$ cat config.mk
export PLATFORM = asap7
export DESIGN_NAME = ifetch_unit
export DESIGN_NICKNAME = d
export VERILOG_FILES = /design/src/rtl/mips_pkg.sv /design/src/rtl/ifetch_unit_next_pc_calc.sv /design/src/rtl/ifetch_unit.sv
export SDC_FILE = /design/constraint.sdc
export NUM_CORES = 1
export LEC_CHECK = 0
export ABC_AREA = 1
export BUFFER_PORTS_ARGS = -buffer_cell BUFx3_ASAP7_75t_R
export CORE_ASPECT_RATIO = 0.75
export CORE_UTILIZATION = 47
export CORNER = WC
export DETAILED_ROUTE_END_ITERATION = 8
export PLACE_DENSITY = 0.76
export SKIP_CTS_REPAIR_TIMING = 1
export SLEW_MARGIN = 10
export SYNTH_ARGS = -nofsm -noshare
export SYNTH_HDL_FRONTEND = slang
export SYNTH_SLANG_ARGS = --single-unit
$ cat constraint.sdc
# times in ps, capacitances in fF
create_clock -name clk -period 650 [get_ports clk]
set_input_delay 97.5 -clock clk [delete_from_list [all_inputs] [get_ports clk]]
set_output_delay 97.5 -clock clk [all_outputs]
set_load 10 [all_outputs]
$ cat src/rtl/mips_pkg.sv
//------------------------------------------------------------------------------
// Module  : mips_pkg
// Brief   : Shared fetch-stage types, reset constants and instruction field helpers.
// Revision: 1.0 - initial release
//------------------------------------------------------------------------------
`default_nettype none

package mips_pkg;

    typedef enum logic [1:0] {
        ST_IDLE  = 2'd0,
        ST_FETCH = 2'd1,
        ST_ISSUE = 2'd2
    } fetch_state_e;

    localparam logic [31:0] C_NOP_INSTR        = 32'h0000_0000;
    localparam logic [31:0] C_DEFAULT_RESET_PC = 32'h0000_0000;

    function automatic logic [15:0] imm16_of(input logic [31:0] ir);
        return ir[15:0];
    endfunction

    function automatic logic [31:0] jump_pc(input logic [31:0] pc_plus4,
                                            input logic [25:0] target);
        return {pc_plus4[31:28], target, 2'b00};
    endfunction

endpackage

`default_nettype wire

$ cat src/rtl/ifetch_unit_next_pc_calc.sv
//------------------------------------------------------------------------------
// Module  : next_pc_calc
// Brief   : Combinational next-PC: jump beats branch beats sequential, mod 2^32.
// Revision: 1.0 - initial release
//------------------------------------------------------------------------------
`default_nettype none

module next_pc_calc
    import mips_pkg::*;
(
    input  logic [31:0] pc,
    input  logic        branch_taken,
    input  logic [31:0] branch_imm32,
    input  logic        jump,
    input  logic [25:0] jump_target,
    output logic [31:0] pc_plus4,
    output logic [31:0] next_pc
);

    logic [31:0] w_branch_pc;
    logic [31:0] w_jump_pc;

    always_comb begin
        pc_plus4    = pc + 32'd4;
        w_branch_pc = pc_plus4 + (branch_imm32 << 2);
        w_jump_pc   = jump_pc(pc_plus4, jump_target);
        if (jump) begin
            next_pc = w_jump_pc;
        end else if (branch_taken) begin
            next_pc = w_branch_pc;
        end else begin
            next_pc = pc_plus4;
        end
    end

endmodule

`default_nettype wire

$ cat src/rtl/ifetch_unit.sv
//------------------------------------------------------------------------------
// Module  : ifetch_unit
// Brief   : MIPS fetch stage: PC, req/ack imem fetch, IR, next-PC redirect.
//           Optional perf counters when IFETCH_PERF_EN is defined.
// Revision: 1.0 - initial release
//------------------------------------------------------------------------------
`default_nettype none

module ifetch_unit
    import mips_pkg::*;
#(
    parameter logic [31:0] RESET_PC  = C_DEFAULT_RESET_PC,
    parameter logic [31:0] NOP_INSTR = C_NOP_INSTR
) (
    input  logic        clk,
    input  logic        rst_n,
    output logic        imem_req,
    output logic [31:0] imem_addr,
    input  logic        imem_ack,
    input  logic [31:0] imem_rdata,
    input  logic        stall,
    input  logic        branch_taken,
    input  logic [31:0] branch_imm32,
    input  logic        jump,
    input  logic [25:0] jump_target,
    output logic [31:0] instr,
    output logic [15:0] imm16,
    output logic [31:0] pc_out,
    output logic [31:0] pc_plus4,
`ifdef IFETCH_PERF_EN
    output logic [31:0] fetch_cnt,
    output logic [31:0] stall_cnt,
`endif
    output logic        instr_valid
);

    fetch_state_e state_q, state_d;
    logic [31:0]  pc_q, pc_d;
    logic [31:0]  ir_q, ir_d;
    logic         valid_q, valid_d;
    logic         req_q, req_d;
    logic [31:0]  w_next_pc;
    logic         w_ack_accept;

    next_pc_calc u_next_pc_calc (
        .pc           (pc_q),
        .branch_taken (branch_taken),
        .branch_imm32 (branch_imm32),
        .jump         (jump),
        .jump_target  (jump_target),
        .pc_plus4     (pc_plus4),
        .next_pc      (w_next_pc)
    );

    assign w_ack_accept = (state_q == ST_FETCH) && imem_ack;

    always_comb begin
        state_d = state_q;
        pc_d    = pc_q;
        ir_d    = ir_q;
        valid_d = valid_q;
        req_d   = req_q;
        case (state_q)
            ST_IDLE: begin
                state_d = ST_FETCH;
                req_d   = 1'b1;
            end
            ST_FETCH: begin
                if (imem_ack) begin
                    ir_d    = imem_rdata;
                    valid_d = 1'b1;
                    req_d   = 1'b0;
                    state_d = ST_ISSUE;
                end
            end
            ST_ISSUE: begin
                // Redirect inputs only matter on the cycle the instruction leaves.
                if (!stall) begin
                    pc_d    = w_next_pc;
                    valid_d = 1'b0;
                    req_d   = 1'b1;
                    state_d = ST_FETCH;
                end
            end
            default: begin
                state_d = ST_IDLE;
                valid_d = 1'b0;
                req_d   = 1'b0;
            end
        endcase
    end

    always_ff @(posedge clk or negedge rst_n) begin
        if (!rst_n) begin
            state_q <= ST_IDLE;
            pc_q    <= RESET_PC;
            ir_q    <= NOP_INSTR;
            valid_q <= 1'b0;
            req_q   <= 1'b0;
        end else begin
            state_q <= state_d;
            pc_q    <= pc_d;
            ir_q    <= ir_d;
            valid_q <= valid_d;
            req_q   <= req_d;
        end
    end

    assign imem_req    = req_q;
    assign imem_addr   = {pc_q[31:2], 2'b00};
    assign instr       = ir_q;
    assign imm16       = imm16_of(ir_q);
    assign pc_out      = pc_q;
    assign instr_valid = valid_q;

`ifdef IFETCH_PERF_EN
    logic [31:0] fetch_cnt_q, fetch_cnt_d;
    logic [31:0] stall_cnt_q, stall_cnt_d;

    always_comb begin
        fetch_cnt_d = fetch_cnt_q + {31'd0, w_ack_accept};
        stall_cnt_d = stall_cnt_q + {31'd0, (state_q == ST_ISSUE) && stall};
    end

    always_ff @(posedge clk or negedge rst_n) begin
        if (!rst_n) begin
            fetch_cnt_q <= 32'd0;
            stall_cnt_q <= 32'd0;
        end else begin
            fetch_cnt_q <= fetch_cnt_d;
            stall_cnt_q <= stall_cnt_d;
        end
    end

    assign fetch_cnt = fetch_cnt_q;
    assign stall_cnt = stall_cnt_q;
`else
    logic w_unused_ack;
    assign w_unused_ack = w_ack_accept;
`endif

endmodule

`default_nettype wire

==> results.ini, run 1 <==
[detailed_routing]
route.detailed.drc=0
wl_per_cell_um=2.044
wirelength_um=3340
drtPass1Iterations=3
dr_total_vias=10904
ant_nets=0
via_per_inst=6.673
drt-initial-drc-count=210

[layout]
diodes=0
ff_latch_area_sq_um=24.64
fin_nets=1627
drive_above_1_share_pct=44.39
finalNonFillerCells=1634
multi_input_area_sq_um=79.85
nFillCells=1352
fin_area_sq_um=163.1
areaGrowthSynthToFinish_pct=38.00

[sta]
rsz0062_at_grt=yes
final-setup-viol-count=30
slew_viol_final=0
fin_tns_setup_ps=-1069
timing.final.ws_setup_ps=-49.72
fmax_ghz=1.429
skew_ps=6.540
max_slew_margin_pct=33.07
hold_violations=0
fin_crit_sh_pct=107.6
worst_pin_slew_ps=214.2
period_needed_ps=699.7

[synthesis]
ys_warn_count=1
synth_seq_area_share_pct=20.85
synth.top_cells.by_count=174 x INVx1, 130 x NOR2x1, 108 x NAND2x1
synthArstFlopShare_pct=100.0
synth_ff_type=DFFASRHQNx1
synthCells=1047
synth_seq_cells=65
synth_cell_types=40
yosys.area.top_type=DFFASRHQNx1
avgSynthCellArea_sq_um=0.1129
yosysMostFrequentCell=INVx1
synth_area_leaders=DFFASRHQNx1 21%, AOI21x1 9.9%, NOR2x1 9.6%
syn_area_sq_um=118.2
synth_top_area_share_pct=20.85

[place]
place.gp.congestion=0.6041
portBuffers=233
placed_cell_area_sq_um=155.7
dpl.cell_count=1593
dp_hpwl_um=2793

[global_routing]
m4_usage_pct=2.827
use_m2_pct=31.22
grt_use_m3_pct=22.87
busiest_layer=M2
grt_max_degree=55
gr-total-overflow=0
grt_use_total_pct=12.31
grt_pass1_wl_um=4992
grt_pass1_vias=9731

[critical_path]
max_stage_delay_ps=119
worst_ep_required_time_ps=716
crit_path_max_fanout=6
critPathKind=reg -> reg
rr_endpoint=pc_out[31]
path_buf_inv=4
slowest_stage=DFFASRHQNx1
cp.arrival_ps=766
rrSetupSlack_ps=-50
cpLargestDelayFamily=simple AND/OR/NAND/NOR gates
worstRegToRegCells=18
path_cells=NOR2x2, NAND2x2, BUFx6f, NOR2x1, BUFx3, NAND2x1, BUFx2, AOI21x1, NOR2x1, NAND2x1, OAI21x1, AOI21x1, NOR2x1, BUFx3, OAI21x1, NAND3x1, AOI21x1, OAI21x1
crit_path_start_kind=register
end_kind=register
worstReg2RegStart=pc_out[2]

[clocking]
cts_tree=built
numCtsBuffers=9
cts_buffer_depth=2
htree_levels=3
cts.sinks=65
clock_latency_ps=94
cts.clk_slew.worst_paths_ps=38
cts_root_buf=BUFx4

[floorplanning]
dieArea_sq_um=319.5
design.core.area_sq_um=246.4
rows=50
dieHeight_um=15.73
pin_count=242
die_w_um=20.31
initial_utilization_pct=47.96

[run_status]
violations=setup timing
status=complete, but fails checks

[power]
ir_drop_uv=3877
pwr_density_cell_nw_per_um2=10360
leakage_uw=1.796

[min_path]
whs_endpoint=imem_req
hold_start=imem_ack
holdPathStages=2
hp-class=in -> reg

[flow_run]
maxCapViolations=0

[metal layers]
layer / up-vias / routed length (um) / share of wire (%)
M1: 4141 / - / -
M2: 5821 / 1254 / 38
M3: 794 / 1482 / 44
M4: 148 / 463 / 14
M5: 0 / 139 / 4.2
M6: 0 / 0 / 0
M7: - / 0 / 0
[sequential cells by signal, summed over array words and instances (netlist names)]
| name | count |
|---|---|
| instr_valid | 1 |
| pc_out | 30 |
| instr | 32 |
| imem_req | 1 |
| state_q | 1 |
[metrics by stage]
step | setup WS, ps | total power [uW] | utilization, % | hold WS, ps
after floorplan | -174.1 | 1230 | - | 69.25
after global placement | -45.31 | 1551 | 63.20 | 100.7
after detailed placement | -54.84 | 1563 | 63.20 | 103.8
after CTS | -60.99 | 1633 | 63.98 | 7.830
after global routing | -73.92 | 1739 | 66.19 | 4.607
final | -49.72 | 1689 | 66.19 | 10.46
[placed cells by master, fill, tap and decap left out, types with 6 or more instances in the layout]
cell / n
BUFx6f: 33
AND2x2: 21
NOR3x1: 13
INVx1: 163
AO21x1: 75
AOI21x1: 100
BUFx3: 270
AND3x1: 6
NAND2x2: 32
TIELOx1: 6
XOR2x2: 30
BUFx4: 9
OAI21x1: 93
DFFASRHQNx1: 65
INVx3: 6
INVx2: 18
TIEHIx1: 65
NAND3x1: 29
NOR2x2: 29
NOR2x1: 121
OA21x2: 14
NAND2x1: 95
BUFx2: 186
[report_power, final]
part / switching, uW / internal, uW / leakage [uW] / total [uW]
Clock: 40.6 / 29.1 / 0.0291 / 69.7
Combinational: 896 / 523 / 1.61 / 1420
Sequential: 40.9 / 159 / 0.156 / 200
Total: 977 / 711 / 1.80 / 1690
[kinds of logic (layout without fill, tap and decap cells)]
kind of cell	Yosys count	in the layout	synth area share, %
other	2	71	0.07402
xor gates and xnor gates	37	37	5.070
and+or+nand+nor	357	357	31.48
AOI/OAI and AO/OA	306	306	28.63
buffers and inverters	274	692	13.10
DFF	65	65	20.85
adders and majority gates	6	6	0.7895
[area by class of cell]
cell class	instances	area share, %
repair buffers	490	25.82
inverters	186	5.239
flip-flops and latches	65	15.11
multi-input cells	706	48.96
tie cells	71	1.904
clock buffers	10	0.6884
well taps	100	1.788
clock inverters	6	0.4917
[how the worst max path moves through the flow]
stage / start / end / slack [ps] / depth (start not counted)
floorplan: pc_out[2] / pc_out[21] / -174 / 16
finish: pc_out[2] / pc_out[31] / -50 / 18
global route: pc_out[8] / pc_out[23] / -74 / 18
global placement: pc_out[2] / pc_out[26] / -45 / 17
detailed placement: pc_out[11] / pc_out[24] / -55 / 17
CTS: pc_out[11] / pc_out[24] / -61 / 17
[worst register-to-register path: cells and delay by family (launching register included)]
family                 cells  stage delay, ps
AND/OR/NAND/NOR            8             230
buffers and inverters      4             164
AO/OA/AOI/OAI              6             158
flip-flops                 1             119
No activity file was read; power rests on OpenSTA's default activity.
==> inputs of run 2 (changes only) <==
--- a/config.mk
+++ b/config.mk
@@ -8,12 +8,15 @@
 export ABC_AREA = 1
 export BUFFER_PORTS_ARGS = -buffer_cell BUFx3_ASAP7_75t_R
 export CORE_ASPECT_RATIO = 0.75
+export CORE_MARGIN = 1.5
 export CORE_UTILIZATION = 47
 export CORNER = WC
 export DETAILED_ROUTE_END_ITERATION = 8
-export PLACE_DENSITY = 0.76
+export PLACE_DENSITY = 0.74
 export SKIP_CTS_REPAIR_TIMING = 1
 export SLEW_MARGIN = 10
 export SYNTH_ARGS = -nofsm -noshare
 export SYNTH_HDL_FRONTEND = slang
+export SYNTH_HIERARCHICAL = 1
+export SYNTH_MINIMUM_KEEP_SIZE = 0
 export SYNTH_SLANG_ARGS = --single-unit
==> run 2 against run 1 <==
  * The run still ends with setup timing unresolved
  * Combinational power barely moved
  * Power about the same
  * Worst hold slack got worse by 5.0 ps
  * Clock-buffer cell count increased by 1
  * Cell count rose by 12%
  * Largest power group unchanged
  * Cell area rose by 17%
  * Area after synthesis grew 18%
  * Clock skew rose by 0.85 ps
  * Die area is 28% higher
  * Setup slack lost 41 ps
  * Maximum frequency fell by 5.5%
==> results.ini, run 2 <==
[critical_path]
worst_ep_required_time_ps=718
cp.arrival_ps=809
end_kind=register
critPathKind=reg -> reg
crit_path_max_fanout=5
crit_path_start_kind=register
startpoint=pc_out[12]
worstReg2RegStart=pc_out[12]

[floorplanning]
die_w_um=22.86
dieHeight_um=17.89
initial_utilization_pct=48.11
design.core.area_sq_um=288.9
rows=54
pin_count=242
dieArea_sq_um=409.0

[clocking]
cts.sinks=67
htree_levels=3
cts_root_buf=BUFx4
cts_buffer_depth=2
cts.clk_slew.worst_paths_ps=39
cts_tree=built
numCtsBuffers=9
clock_latency_ps=98

[sta]
timing.final.ws_setup_ps=-90.38
fin_tns_setup_ps=-1762
period_needed_ps=740.4
fin_crit_sh_pct=113.9
worst_pin_slew_ps=282.9
fmax_ghz=1.351
rsz0062_at_grt=yes
skew_ps=7.388
hold_violations=0
slew_viol_final=0
max_slew_margin_pct=11.59
final-setup-viol-count=29

[layout]
fin_nets=1822
layout_commonest_cell=BUFx3
finalNonFillerCells=1837
diodes=0
drive_above_1_share_pct=47.14
areaGrowthSynthToFinish_pct=36.81
layout_common_cells=286 x BUFx3, 206 x BUFx2, 186 x INVx1
nFillCells=1420

[synthesis]
yosys.area.top_type=DFFASRHQNx1
synth_ff_type=DFFASRHQNx1
synth_seq_cells=67
syn_area_sq_um=139.0
synth_cell_types=41
synthCells=1203
synth_area_leaders=DFFASRHQNx1 18%, OAI21x1 13%, NAND3x1 12%
synth.top_cells.by_count=216 x INVx1, 152 x OAI21x1, 138 x NAND2x1
synth_seq_area_share_pct=18.27
yosysMostFrequentCell=INVx1
synthArstFlopShare_pct=100.0
synth_top_area_share_pct=18.27
ys_warn_count=33
avgSynthCellArea_sq_um=0.1156

[detailed_routing]
via_per_inst=6.766
dr_total_vias=12430
wl_per_cell_um=2.226
ant_nets=0
drt-initial-drc-count=144
drtPass1Iterations=6
wirelength_um=4089
route.detailed.drc=0

[place]
dp_hpwl_um=3323
dpl.cell_count=1769
portBuffers=237
place.gp.congestion=0.6160

[power]
switchingPower_uw=998.9
pwr-share-seq_pct=10.2
ir_drop_uv=3726
netSwitchingFraction_pct=59.11
clkPwrFrac_pct=4.4
p_int_uw=688.8
pwr-share-comb_pct=85.3
leakage_uw=2.167
pwr_density_cell_nw_per_um2=8885

[global_routing]
grt_use_total_pct=11.53
grt_pass1_vias=11142
grt_max_degree=44
grt_pass1_wl_um=5987
gr-total-overflow=0

[flow_run]
maxCapViolations=0

[run_status]
violations=setup timing
status=complete, but fails checks

[min_path]
hp-class=in -> async

[run 2: changes by cell type after synthesis, moves of 14 or more]
| cell | delta |
|---|---|
| AOI21x1 | -27 |
| AND2x2 | +14 |
| AO21x1 | -31 |
| NAND3x1 | +74 |
| NOR2x1 | -22 |
| INVx1 | +42 |
| XOR2x2 | -17 |
| NAND2x2 | +47 |
| NAND2x1 | +30 |
| OAI21x1 | +59 |
| NOR2x2 | -14 |
[run 2: power by group through the flow]
stage	Combinational (uW)	Clock (uW)	Sequential, uW
5_1_grt	1490	79.1	176
2_1_floorplan	1060	0	175
3_5_place_dp	1350	0	176
6_report	1440	75.1	173
4_1_cts	1360	75.9	173
3_3_place_gp	1340	0	175
[run 2: cells by family (layout without fill, tap and decap cells)]
logic type | count (synthesis) | count (layout) | synth area share (%)
AO/OA/AOI/OAI | 297 | 297 | 24.26
AND/OR/NAND/NOR | 494 | 494 | 40.91
flip-flops | 67 | 67 | 18.27
other | 2 | 69 | 0.06293
adder cells (fa/ha/maj) | 7 | 7 | 0.7656
buffers and inverters | 317 | 776 | 13.54
XOR/XNOR | 19 | 19 | 2.192
[run 2: cell type report]
class,count,area [sq um],share of cell area (%)
Multi-Input combinational cell,817,99.39,52.26
Inverter,224,10.54,5.542
Timing Repair Buffer,536,46.66,24.53
Tie cell,69,3.018,1.587
Sequential cell,67,25.40,13.35
Tap cell,108,3.149,1.656
Clock inverter,5,0.7144,0.3756
Clock buffer,11,1.327,0.6976
[run 2: per-stage QoR]
stage / utilization (%) / area, sq um / setup slack, ps / power [uW] / hold slack, ps
floorplan: - / 142.9 / -199.8 / 1230 / 69.25
detailed placement: 61.21 / 176.9 / -89.58 / 1528 / 86.33
finish: 65.82 / 190.2 / -90.38 / 1690 / 5.417
global route: 65.82 / 190.2 / -109.6 / 1744 / 1.554
global placement: 61.21 / 176.9 / -76.16 / 1517 / 84.16
CTS: 61.91 / 178.9 / -125.0 / 1604 / 2.860
[run 2: routing by layer]
| metal | GRT usage, % | up-vias | wire length, um |
|---|---|---|---|
| M6 | 0 | 2 | 0 |
| M2 | 28.77 | 6622 | 1541 |
| M5 | 3.665 | 4 | 216 |
| M1 | - | 4709 | - |
| M7 | 0 | - | 0 |
| M4 | 3.287 | 185 | 524 |
| M3 | 20.77 | 908 | 1807 |
[run 2: worst paths after layout]
path | end | slack (ps) | cells past startpoint
min in group clk | instr[0] | 30 | 3
setup reg to reg | pc_out[29] | -90 | 19
hold / removal | instr[12] | 5 | 1
hold reg to reg | instr_valid | 87 | 1
setup / recovery | pc_out[29] | -90 | 19
max in group asynchronous | instr[1] | 458 | 2
[run 2: critical path, stage by stage (launching register included)]
cell	delay, ps
DFFASRHQNx1	91
INVx2	20
NAND2x2	33
NOR2x1	29
NAND2x1	36
NOR2x2	39
NAND2x2	41
XNOR2x2	71
XNOR2x2	63
NOR2x2	32
BUFx3	34
AOI21x1	24
INVx1	23
AOI21x1	26
INVx1	19
OAI21x1	21
NAND2x1	20
AOI21x1	24
NAND3x1	27
NAND2x2	29
==> inputs of run 3 (changes only) <==
--- a/config.mk
+++ b/config.mk
@@ -9,10 +9,10 @@
 export BUFFER_PORTS_ARGS = -buffer_cell BUFx3_ASAP7_75t_R
 export CORE_ASPECT_RATIO = 0.75
 export CORE_MARGIN = 1.5
-export CORE_UTILIZATION = 47
+export CORE_UTILIZATION = 51
 export CORNER = WC
 export DETAILED_ROUTE_END_ITERATION = 8
-export PLACE_DENSITY = 0.74
+export PLACE_DENSITY = 0.8
 export SKIP_CTS_REPAIR_TIMING = 1
 export SLEW_MARGIN = 10
 export SYNTH_ARGS = -nofsm -noshare
@@ -20,3 +20,4 @@
 export SYNTH_HIERARCHICAL = 1
 export SYNTH_MINIMUM_KEEP_SIZE = 0
 export SYNTH_SLANG_ARGS = --single-unit
+export TNS_END_PERCENT = 1
==> constraint.sdc (replaced) <==
# times in ps, capacitances in fF
create_clock -name clk -period 655 [get_ports clk]
set_input_delay 98.25 -clock clk [delete_from_list [all_inputs] [get_ports clk]]
set_output_delay 98.25 -clock clk [all_outputs]
set_load 10 [all_outputs]
==> run 3 against run 2 <==
  * The flow still finishes with violations (setup timing)
  * Global-route usage is 0.82 points higher
  * Worst hold slack improved by 22 ps
  * Routed wire length fell by 3.5%
  * Cell count shrank 1.9%
  * Setup slack worse by 4.9 ps
  * Critical endpoint is now pc_out[31]
==> results.ini, run 3 (synthesis results as in run 2) <==
[run_status]
status=complete, but fails checks
violations=setup timing

[detailed_routing]
wl_per_cell_um=2.188
dr_total_vias=12224
ant_nets=0
drtPass1Iterations=4
drt-initial-drc-count=154
route.detailed.drc=0
wirelength_um=3945
via_per_inst=6.780

[sta]
final-setup-viol-count=33
hold_violations=0
worst_pin_slew_ps=266.8
rsz0062_at_grt=yes
skew_ps=6.959
slew_viol_final=0
max_slew_margin_pct=16.64
fin_crit_sh_pct=114.5
timing.final.ws_setup_ps=-95.26
period_needed_ps=750.3
fmax_ghz=1.333
hold_ws_ps=27.86

[power]
pwr_density_cell_nw_per_um2=8801
ir_drop_uv=3589
finalPower_uw=1608
leakage_uw=2.001

[floorplanning]
rows=52
dieArea_sq_um=381.7
die_w_um=22.06
initial_utilization_pct=52.09
dieHeight_um=17.30
design.core.area_sq_um=266.9
pin_count=242

[critical_path]
crit_path_start_kind=register
critPathKind=reg -> reg
cp.arrival_ps=819
crit_path_max_fanout=6
worst_ep_required_time_ps=723
end_kind=register

[layout]
diodes=0
fin_util_pct=68.47
layout_common_cells=256 x BUFx3, 224 x BUFx2, 197 x INVx1
areaGrowthSynthToFinish_pct=31.43
multi_input_area_sq_um=96.39
drive_above_1_share_pct=42.85
layout_commonest_cell=BUFx3
nFillCells=1304
ff_latch_area_sq_um=25.40
fin_nets=1792

[global_routing]
grt_max_degree=50
gr-total-overflow=0
grt_pass1_vias=11363
grt_pass1_wl_um=5977
grt_use_total_pct=12.35

[clocking]
cts.clk_slew.worst_paths_ps=43
cts_tree=built
cts_root_buf=BUFx4
htree_levels=3
cts_buffer_depth=2
numCtsBuffers=9
cts.sinks=67
clock_latency_ps=99

[place]
dp_hpwl_um=3338
portBuffers=237
place.gp.congestion=0.6065

[min_path]
hp-class=in -> reg

[flow_run]
maxCapViolations=0

run 3: cell types whose count changed in the layout (fill, tap and decap cells not counted), sizes merged:
| cell | delta |
|---|---|
| BUF | -32 |
| CKINVDC | +1 |
| INV | +1 |
run 3: final timing paths:
kind	startpoint	to	slack, ps	cells after the start
worst max-delay path	pc_out[3]	pc_out[31]	-95	22
worst min-delay path	imem_rdata[16]	instr[16]	28	3
worst max register to register	pc_out[3]	pc_out[31]	-95	22
worst min register to register	instr_valid	instr_valid	84	1
max in group asynchronous	rst_n	instr[26]	451	2
min in group asynchronous	rst_n	instr[12]	30	1
run 3: per-stage QoR:
step | area (sq um) | instances | worst slack [ps] | setup TNS, ps
finish | 182.7 | 1803 | -95.26 | -1858
global route | 182.7 | 1803 | -110.7 | -2631
CTS | 179.0 | 1787 | -97.53 | -1970
detailed placement | 176.9 | 1771 | -79.72 | -1237
global placement | 176.9 | 1771 | -66.52 | -995.4
floorplan | 142.4 | 1270 | -195.5 | -3506
run 3: layout make-up:
cell class                      instances  share of cell area, %
Tie cell                               69                  1.652
Multi-Input combinational cell        817                  52.75
Clock buffer                            9                 0.5027
Clock inverter                          7                 0.6304
Tap cell                              104                  1.660
Sequential cell                        67                  13.90
Timing Repair Buffer                  506                  23.25
Inverter                              224                  5.650
run 3: critical path, cell delays in order (launching register included):
cell and delay, ps:
DFFASRHQNx1 94, INVx2 28, NAND2x2 30, NOR2x2 34
NAND2x2 34, NOR2x2 37, NAND2x2 33, BUFx6f 32
NOR3x2 27, BUFx6f 38, BUFx3 28, NOR2x1 17
OAI21x1 25, AOI21x1 35, BUFx3 39, NAND3x1 15
NOR2x1 21, NOR2x1 22, NAND3x1 25, NAND2x1 18
AOI21x1 27, NAND3x1 26, NAND2x2 23
run 3: layer usage:
layer / wire (um) / global-route usage, % / up-vias
M3: 1791 / 23.30 / 911
M1: - / - / 4656
M7: 0 / 0 / -
M6: 3 / 0 / 0
M5: 187 / 3.561 / 2
M2: 1382 / 29.73 / 6478
M4: 580 / 3.764 / 177
run 3: power by group:
| group | leakage [uW] | total, uW | internal [uW] | switching, uW |
|---|---|---|---|---|
| Clock | 0.0272 | 68.5 | 25.1 | 43.4 |
| Sequential | 0.151 | 171 | 154 | 17.5 |
| Combinational | 1.82 | 1370 | 461 | 906 |
